## src/rtl/fixed_div_seq_if.sv

```systemverilog
// Handshake and operand/result bundle for the sequential fixed-point divider.
// The master side supplies operands and consumes results; the slave side is the divider.
interface fixed_div_seq_if #(
    parameter int WIDTH = 25
);
    logic                    in_valid;
    logic                    in_ready;
    logic signed [WIDTH-1:0] dividend;
    logic signed [WIDTH-1:0] divisor;
    logic                    out_valid;
    logic                    out_ready;
    logic signed [WIDTH-1:0] quotient;
    logic                    overflow;
    logic                    div_by_zero;

    modport master (
        output in_valid, dividend, divisor, out_ready,
        input  in_ready, out_valid, quotient, overflow, div_by_zero
    );

    modport slave (
        input  in_valid, dividend, divisor, out_ready,
        output in_ready, out_valid, quotient, overflow, div_by_zero
    );
endinterface

```

## src/rtl/fixed_div_seq.sv

```systemverilog
// Iterative signed fixed-point divider: quotient = round(dividend * 2^FRAC_BITS / divisor).
// Restoring division on magnitudes, one quotient bit per cycle, one extra bit for rounding,
// then sign restore with saturation. Fixed latency independent of operand values.
module fixed_div_seq #(
    parameter int WIDTH     = 25,
    parameter int FRAC_BITS = 14
) (
    input logic            clk,
    input logic            rstn,
    fixed_div_seq_if.slave bus
);
    localparam int N  = WIDTH + FRAC_BITS + 1;
    localparam int CW = $clog2(N + 1);
    localparam logic [CW-1:0] N_CNT   = CW'(N);
    localparam logic [CW-1:0] CNT_ONE = CW'(1);
    localparam logic signed [WIDTH-1:0] MAX_POS = {1'b0, {(WIDTH-1){1'b1}}};
    localparam logic signed [WIDTH-1:0] MIN_NEG = {1'b1, {(WIDTH-1){1'b0}}};

    typedef enum logic [1:0] {IDLE, CALC, FINISH, DONE} state_t;

    state_t                  state;
    logic [CW-1:0]           cnt;
    logic                    in_ready_r;
    logic                    out_valid_r;
    logic signed [WIDTH-1:0] quotient_r;
    logic                    overflow_r;
    logic                    div_by_zero_r;

    // Numerator bits leave at the MSB while quotient bits enter at the LSB, so after
    // N steps this register holds the full (unrounded) quotient magnitude.
    logic [N-1:0]            nq;
    // The stored remainder is always below |divisor| <= 2^(WIDTH-1), so WIDTH bits
    // suffice; the shifted trial value below is WIDTH+1 bits.
    logic [WIDTH-1:0]        rem;
    logic [WIDTH-1:0]        dvs_mag;
    logic                    sign;
    logic                    num_neg;
    logic                    num_zero;
    logic                    dvs_zero;

    logic [WIDTH:0]          rem_sh;
    logic [WIDTH:0]          diff;
    logic                    take;
    logic [WIDTH-1:0]        rem_nxt;
    logic                    accept;

    // Two's complement magnitude; the most negative value maps to 2^(WIDTH-1).
    function automatic logic [WIDTH-1:0] abs_mag(input logic signed [WIDTH-1:0] v);
        logic [WIDTH-1:0] neg_v;
        neg_v = $unsigned(-v);
        return v[WIDTH-1] ? neg_v : $unsigned(v);
    endfunction

    // Drop the half bit and round half away from zero on the magnitude.
    function automatic logic [N-1:0] round_mag(input logic [N-1:0] q);
        return (q >> 1) + {{(N-1){1'b0}}, q[0]};
    endfunction

    // Apply sign and clamp to the representable range; returns {quotient, overflow}.
    function automatic logic [WIDTH:0] saturate(input logic [N-1:0] mag, input logic neg);
        logic [N-1:0]     lim;
        logic [WIDTH-1:0] low;
        lim = neg ? {{(N-WIDTH){1'b0}}, MIN_NEG} : {{(N-WIDTH){1'b0}}, MAX_POS};
        low = mag[WIDTH-1:0];
        if (mag > lim)
            return {(neg ? MIN_NEG : MAX_POS), 1'b1};
        else if (neg)
            return {-low, 1'b0};
        else
            return {low, 1'b0};
    endfunction

    assign accept = (state == IDLE) && bus.in_valid;

    // Trial subtraction for one restoring step; the borrow bit decides the quotient bit.
    always_comb begin
        rem_sh  = {rem, nq[N-1]};
        diff    = rem_sh - {1'b0, dvs_mag};
        take    = ~diff[WIDTH];
        rem_nxt = take ? diff[WIDTH-1:0] : rem_sh[WIDTH-1:0];
    end

    // Datapath registers: operand capture on accept, one shift/subtract per CALC cycle.
    always_ff @(posedge clk) begin
        if (accept) begin
            sign     <= bus.dividend[WIDTH-1] ^ bus.divisor[WIDTH-1];
            num_neg  <= bus.dividend[WIDTH-1];
            num_zero <= (bus.dividend == '0);
            dvs_zero <= (bus.divisor == '0);
            dvs_mag  <= abs_mag(bus.divisor);
            nq       <= {abs_mag(bus.dividend), {(FRAC_BITS+1){1'b0}}};
            rem      <= '0;
        end else if (state == CALC) begin
            nq  <= {nq[N-2:0], take};
            rem <= rem_nxt;
        end
    end

    // Control FSM with registered handshake outputs and result registers.
    always_ff @(posedge clk or negedge rstn) begin
        if (!rstn) begin
            state         <= IDLE;
            cnt           <= '0;
            in_ready_r    <= 1'b1;
            out_valid_r   <= 1'b0;
            quotient_r    <= '0;
            overflow_r    <= 1'b0;
            div_by_zero_r <= 1'b0;
        end else begin
            case (state)
                IDLE: begin
                    if (bus.in_valid) begin
                        cnt        <= N_CNT;
                        in_ready_r <= 1'b0;
                        state      <= CALC;
                    end
                end
                CALC: begin
                    cnt <= cnt - 1'b1;
                    if (cnt == CNT_ONE)
                        state <= FINISH;
                end
                FINISH: begin
                    if (dvs_zero) begin
                        quotient_r    <= num_zero ? '0 : (num_neg ? MIN_NEG : MAX_POS);
                        overflow_r    <= 1'b0;
                        div_by_zero_r <= 1'b1;
                    end else begin
                        {quotient_r, overflow_r} <= saturate(round_mag(nq), sign);
                        div_by_zero_r            <= 1'b0;
                    end
                    out_valid_r <= 1'b1;
                    state       <= DONE;
                end
                DONE: begin
                    if (bus.out_ready) begin
                        out_valid_r <= 1'b0;
                        in_ready_r  <= 1'b1;
                        state       <= IDLE;
                    end
                end
                default: state <= IDLE;
            endcase
        end
    end

    assign bus.in_ready    = in_ready_r;
    assign bus.out_valid   = out_valid_r;
    assign bus.quotient    = quotient_r;
    assign bus.overflow    = overflow_r;
    assign bus.div_by_zero = div_by_zero_r;
endmodule

```

## src/flat_wrapper.sv

```systemverilog
// flat-port wrapper written by rule: the top's interface ports become plain ports
module fixed_div_seq_flat 
#(
    parameter int WIDTH     = 25,
    parameter int FRAC_BITS = 14
)
  (clk, rstn, bus_in_valid, bus_dividend, bus_divisor, bus_out_ready, bus_in_ready, bus_out_valid, bus_quotient, bus_overflow, bus_div_by_zero);
  fixed_div_seq_if #(.WIDTH(WIDTH)) bus_i ();
  input logic clk;
  input logic rstn;
  input wire logic [$bits(bus_i.in_valid)-1:0] bus_in_valid;
  input wire logic [$bits(bus_i.dividend)-1:0] bus_dividend;
  input wire logic [$bits(bus_i.divisor)-1:0] bus_divisor;
  input wire logic [$bits(bus_i.out_ready)-1:0] bus_out_ready;
  output wire logic [$bits(bus_i.in_ready)-1:0] bus_in_ready;
  output wire logic [$bits(bus_i.out_valid)-1:0] bus_out_valid;
  output wire logic [$bits(bus_i.quotient)-1:0] bus_quotient;
  output wire logic [$bits(bus_i.overflow)-1:0] bus_overflow;
  output wire logic [$bits(bus_i.div_by_zero)-1:0] bus_div_by_zero;
  assign bus_i.in_valid = bus_in_valid;
  assign bus_i.dividend = bus_dividend;
  assign bus_i.divisor = bus_divisor;
  assign bus_i.out_ready = bus_out_ready;
  assign bus_in_ready = bus_i.in_ready;
  assign bus_out_valid = bus_i.out_valid;
  assign bus_quotient = bus_i.quotient;
  assign bus_overflow = bus_i.overflow;
  assign bus_div_by_zero = bus_i.div_by_zero;
  fixed_div_seq #(.WIDTH(WIDTH), .FRAC_BITS(FRAC_BITS)) u_core (.clk(clk), .rstn(rstn), .bus(bus_i));
endmodule
```

## config.mk

```make
export PLATFORM = asap7
export DESIGN_NAME = fixed_div_seq_flat
export DESIGN_NICKNAME = d
export VERILOG_FILES = /design/src/rtl/fixed_div_seq_if.sv /design/src/rtl/fixed_div_seq.sv /design/src/flat_wrapper.sv
export SDC_FILE = /design/constraint.sdc
export NUM_CORES = 1
export LEC_CHECK = 0
export BUFFER_PORTS_ARGS = -buffer_cell BUFx4_ASAP7_75t_R
export CAP_MARGIN = 20
export CORE_ASPECT_RATIO = 1.4
export CORE_MARGIN = 2
export CORE_UTILIZATION = 60
export CORNER = TC
export DETAILED_ROUTE_END_ITERATION = 8
export PLACE_DENSITY = 0.81
export SYNTH_ARGS = -nofsm -noshare
export SYNTH_HDL_FRONTEND = slang
export SYNTH_SLANG_ARGS = --single-unit
```

## constraint.sdc

```tcl
# times in ps, capacitances in fF
create_clock -name clk -period 810 [get_ports clk]
set_clock_uncertainty 15 [all_clocks]
set_input_delay 162 -clock clk [delete_from_list [all_inputs] [get_ports clk]]
set_output_delay 162 -clock clk [all_outputs]
set_load 0.5 [all_outputs]
```

======== After elaboration in Yosys (flattened, before gate mapping) ========
Cells that the tools add are included.
word-level totals
  bits in registers ....................... 131
  word-level logic and storage cells ...... 69
  input bits .............................. 54
cells by class
  reduce and logical (&&, ||, !) cells .... 12
  multiplexer cells ....................... 25
  bitwise gates (word level) .............. 2
  equality and inequality tests ........... 7
  magnitude comparators ................... 1
  add/subtract/negate cells ............... 6
operator list
  cell                                                                 number
  25-bit two-way mux                                                   7
  40-bit two-way mux                                                   2
  25-bit negation                                                      3
  26-bit two-way mux                                                   2
  25-bit zero test                                                     2
  39-bit by 1-bit adder with 40-bit output                             1
  40-bit > comparator                                                  1
  26-bit by 25-bit subtractor with 26-bit output                       1
  24-bit two-way mux                                                   1
  6-bit case mux with 2 select lines                                   1
  2-bit case mux with 4 select lines                                   1
  2-bit nonzero test                                                   4
  6-bit by 1-bit == test with 1-bit output (second input constant)     1
  2-bit two-way mux                                                    3
  6-bit two-way mux                                                    1
  2-bit inequality test (second input constant)                        3
  3-bit AND reduction                                                  2
  6-bit by 1-bit subtractor with 6-bit output (second input constant)  1
  1-bit two-way mux                                                    5
  2-bit == test (second input constant)                                2
  1-bit case mux with 2 select lines                                   2
  2-bit AND reduction                                                  2
  2-bit by 1-bit == test with 1-bit output (second input constant)     1
  2-bit zero test                                                      1
  3 further kinds                                                      3

======== Logic depth before layout (Yosys ltp) ========
  word-level depth ........................ 5
  gate-level depth with buffers ........... 15
  mapped depth without buffers ............ 14

======== Least setup slack after synthesis ========
Ideal clock, no wire load.
  path kind ............................... input to register
  start point ............................. in bus_dividend[4]
  end point ............................... reg u_core.nq[39]
  path buffers ............................ 0
  required time ........................... 780.2 ps
  library setup time ...................... 14.8 ps
  data arrival time ....................... 619.5 ps
  stages .................................. 11
  setup slack ............................. 160.7 ps
  path through ............................ OR5x1 -> OR5x1 -> OR3x1 -> OR3x1 -> OR4x1 -> OR4x1 -> OR3x1 -> OR3x1 -> OR4x1 -> OA211x2 -> INVx2
between the ends
  longest elaborated chain between the ends .. 3
RTL lines
  element               RTL line             RTL
  from (decl)           flat_wrapper.sv:12   input wire logic [$bits(bus_i.dividend)-1:0] bus_dividend;
  25-bit negation       fixed_div_seq.sv:50  neg_v = $unsigned(-v);
  25-bit two-way mux    fixed_div_seq.sv:51  return v[WIDTH-1] ? neg_v : $unsigned(v);
  40-bit two-way mux    fixed_div_seq.sv:85  if (accept) begin
  to (signal assigned)  fixed_div_seq.sv:91  nq <= {abs_mag(bus.dividend), {(FRAC_BITS+1){1'b0}}};
  to (signal assigned)  fixed_div_seq.sv:94  nq <= {nq[N-2:0], take};
  to (decl)             fixed_div_seq.sv:31  logic [N-1:0] nq;
Every way passes these cells.
A chain may end at the register's enable or synchronous reset.

======== Worst setup path after layout ========
  start point ............................. reg u_core.nq[1]
  end point ............................... reg u_core.quotient_r[3], in the netlist u_core.bus.quotient[3]
between the ends
  longest elaborated chain between the ends .. 5
RTL lines
  element                                     RTL line              RTL
  39-bit by 1-bit adder with 40-bit output *  fixed_div_seq.sv:56   return (q >> 1) + {{(N-1){1'b0}}, q[0]};
  25-bit negation                             fixed_div_seq.sv:68   return {-low, 1'b0};
  26-bit two-way mux                          fixed_div_seq.sv:67   else if (neg)
  26-bit two-way mux *                        fixed_div_seq.sv:65   if (mag > lim)
  25-bit two-way mux *                        fixed_div_seq.sv:124  if (dvs_zero) begin
  to (signal assigned)                        fixed_div_seq.sv:125  quotient_r <= num_zero ? '0 : (num_neg ? MIN_NEG : MAX_POS);
  to (signal assigned)                        fixed_div_seq.sv:129  {quotient_r, overflow_r} <= saturate(round_mag(nq), sign);
  to (decl)                                   fixed_div_seq.sv:25   logic signed [WIDTH-1:0] quotient_r;
Every way passes the cells marked *; elsewhere a longest branch is shown, timed or not.

==> run_results.csv <==
group,metric,value,unit
run_status,status,"completed",
clocking,clkSinkCount,131,
critical_path,path_cells,"OR4x1 -> OR4x1 -> BUFx3 -> OR2x2 -> AND3x1 -> AO32x1 -> OA211x2 -> AOI221x1 -> AND3x1 -> OR3x1 -> AND2x2 -> AO221x1",
global_routing,grt_first_pass_wirelength,5.033,mm
yosys,synth_compound_area_share,28.18,%
critical_path,end_kind,"flop",
global_routing,use_m3,21.07,%
die,rows,70,
sta,period_minus_slack,695.6,ps
yosys,netlist_area,157.4,um2
power,powerDensity,10390,nW/um2
route,vias_per_cell,7.863,
clocking,post_cts_resized,0,
place,dp_worst_setup_slack,108.1,ps
route,drt-initial-drc-count,259,
sta,setup_viol,0,
route,dr.pass1.iters,4,
yosys,synth_xor_area_share,12.03,%
yosys,synth.distinct_cells,44,
yosys,synth_comb_area_leader,"compound AO/OA/AOI/OAI gates",
finish,synthToLayoutAreaGrowth,9.571,%
power,vdd_drop_max,3549,uV
sta,setup_ws,114.4,ps
die,die-area,409.7,um2
yosys,synth-async-reset-ratio,28.24,%
global_routing,first_global_vias,10641,
yosys,seq_area_frac_synth,26.33,%
clocking,root_buffer,"BUFx4",
clocking,ctsHoldBuffers,0,
sta,rsz0062_at_grt,"false",
yosys,synth_top_area_share,17.42,%
job,maxCapViolCount,0,
critical_path,slowest_stage,"DFFHQNx1",
yosys,yosys_warnings,1,
clocking,clk_pin_slew,16,ps
die,die_h,23.16,um
power,p_leak,136.0,nW
critical_path,critPathLaunch,"u_core.nq[1]",
sta,worst_pin_slew,247.3,ps
die,io_pins,83,
finish,fillers,1321,
finish,fin_nets,1374,
sta,slew_headroom,22.71,%
critical_path,worst-setup-path-type,"reg2reg",
yosys,yosysMostFrequentCell,"INVx1",
sta,final_hold_viol_count,0,
global_routing,overflow,0,
global_routing,grt.total_usage,9.123,%
worst_hold_path,hold_path_class,"reg2reg",
route,vias,11575,
global_routing,grt_use_m2,18.28,%
place,place.gp.congestion,0.5766,
critical_path,path_delay_family,"simple AND/OR/NAND/NOR gates",
global_routing,grt_max_degree,71,
yosys,synth_top_cell_by_area,"DFFHQNx1",
yosys,synthSimpleGateAreaFrac,24.33,%
route,wl,3.161,mm
route,drc,0,
sta,fmax,1.438,GHz
route,wl_per_cell,2.147,um
clocking,htree_levels,4,
critical_path,rr_startpoint,"u_core.nq[1]",
die,dieWidth,17.69,um
critical_path,cp_num_buf_inv,1,
yosys,synth_fa_ha_area_share,1.381,%
critical_path,startpoint_type,"flop",
route,ant_nets,0,
place,place_inst,1440,
yosys,syn_area_per_cell,0.1248,um2
yosys,ys_seq_elements,131,
place,place.port_buffers,82,
place,place_hpwl,2.430,mm
worst_hold_path,min_from,"u_core.bus.div_by_zero",
critical_path,cp.arrival,745,ps
yosys,ys_top_cells_by_count,"INVx1 (119), DFFHQNx1 (94), OR3x1 (94)",
yosys,synth_area_leaders,"DFFHQNx1 (17%), DFFASRHQNx1 (8.9%), XNOR2x2 (8.6%)",
finish,fin_util,67.04,%
sta,fin_tns_setup,0,ps
critical_path,required,859,ps
finish,final_area,172.4,um2
global_routing,use_m4,2.388,%
die,initial_core_util,61.18,%
sta,slew_viol_final,0,
sta,min_period_over_period,85.87,%
yosys,syn_inst,1261,
die,core_area,257.2,um2
clocking,clock_path_buffers,2,
place,post_dp_cell_area,165.4,um2
clocking,cts_made_buffers,17,
clocking,tritoncts,"done",
clocking,cts_setup_buffers,0,
yosys,synth_flop_cell,"DFFHQNx1",
finish,final_layout_size_suffix_gt1_share,33.78,%
critical_path,critical_path.max_fanout,14,
finish,layoutNonFillerInstCount,1472,
finish,num_antenna_cells,0,
global_routing,busiest_layer,"M3",
clocking,clk_latency,87,ps
critical_path,worst_path_largest_cell_delay,92,ps
==> final timing paths <==
path / cells after the start / to / slack [ps]
worst max-delay path: 12 / u_core.bus.quotient[3] / 114
max in group asynchronous: 1 / u_core.bus.in_ready / 653
worst min register to register: 1 / u_core.bus.div_by_zero / 43
min in group asynchronous: 1 / u_core.bus.quotient[1] / 75
worst max register to register: 12 / u_core.bus.quotient[3] / 114
worst min-delay path: 1 / u_core.bus.div_by_zero / 43
==> per-layer routing <==
metal  up-vias  wire [um]
M3         532       1724
M6           0          0
M1        4590          -
M5           0         72
M2        6393       1127
M7           -          0
M4          60        236
==> area by class of cell <==
class                           count  area [um2]  share of cell area [%]
Multi-Input combinational cell    920       103.7                   60.16
Clock inverter                      8       1.181                  0.6849
Clock buffer                       24       5.876                   3.408
Sequential cell                   131       41.44                   24.03
Inverter                          120       5.263                   3.053
Timing Repair Buffer               92       9.244                   5.361
Tap cell                          140       4.082                   2.368
Tie cell                           37       1.618                  0.9386
==> cell usage in the layout (no fill, tap or decap), types with 37 or more instances in the layout <==
master       netlist  routed
INVx1            119     119
DFFHQNx1          94      94
XNOR2x2           84      84
BUFx4              0      83
AO21x1            79      79
OA21x2            81      81
OR3x1             94      94
AND2x2            39      39
OAI21x1           54      54
NAND2x1           76      76
DFFASRHQNx1       37      37
AND3x1            41      41
TIEHIx1            1      37
==> where the power goes <==
| part | internal (mW) | switching, mW |
|---|---|---|
| Sequential | 0.369 | 0.125 |
| Clock | 0.160 | 0.0877 |
| Combinational | 0.568 | 0.482 |
==> state kept, by name, summed over array words and instances (netlist names), 2 cells and up <==
register             flops
u_core.nq               40
u_core.dvs_mag          25
u_core.rem              25
u_core.state             2
u_core.bus.quotient     25
u_core.cnt               6
==> per-stage QoR <==
stage	power [mW]	hold WS, ps
6_report	1.792	43.25
2_1_floorplan	1.429	40.05
5_1_grt	1.856	46.45
3_5_place_dp	1.545	44.45
3_3_place_gp	1.534	44.16
4_1_cts	1.793	44.06
==> kinds of logic after synthesis <==
group	after synthesis
AOI/OAI and AO/OA	376
and+or+nand+nor	410
buffers and inverters	209
xor gates and xnor gates	118
adders and majority gates	16
other	1
DFF	131
Power figures use the tool's default switching activity.
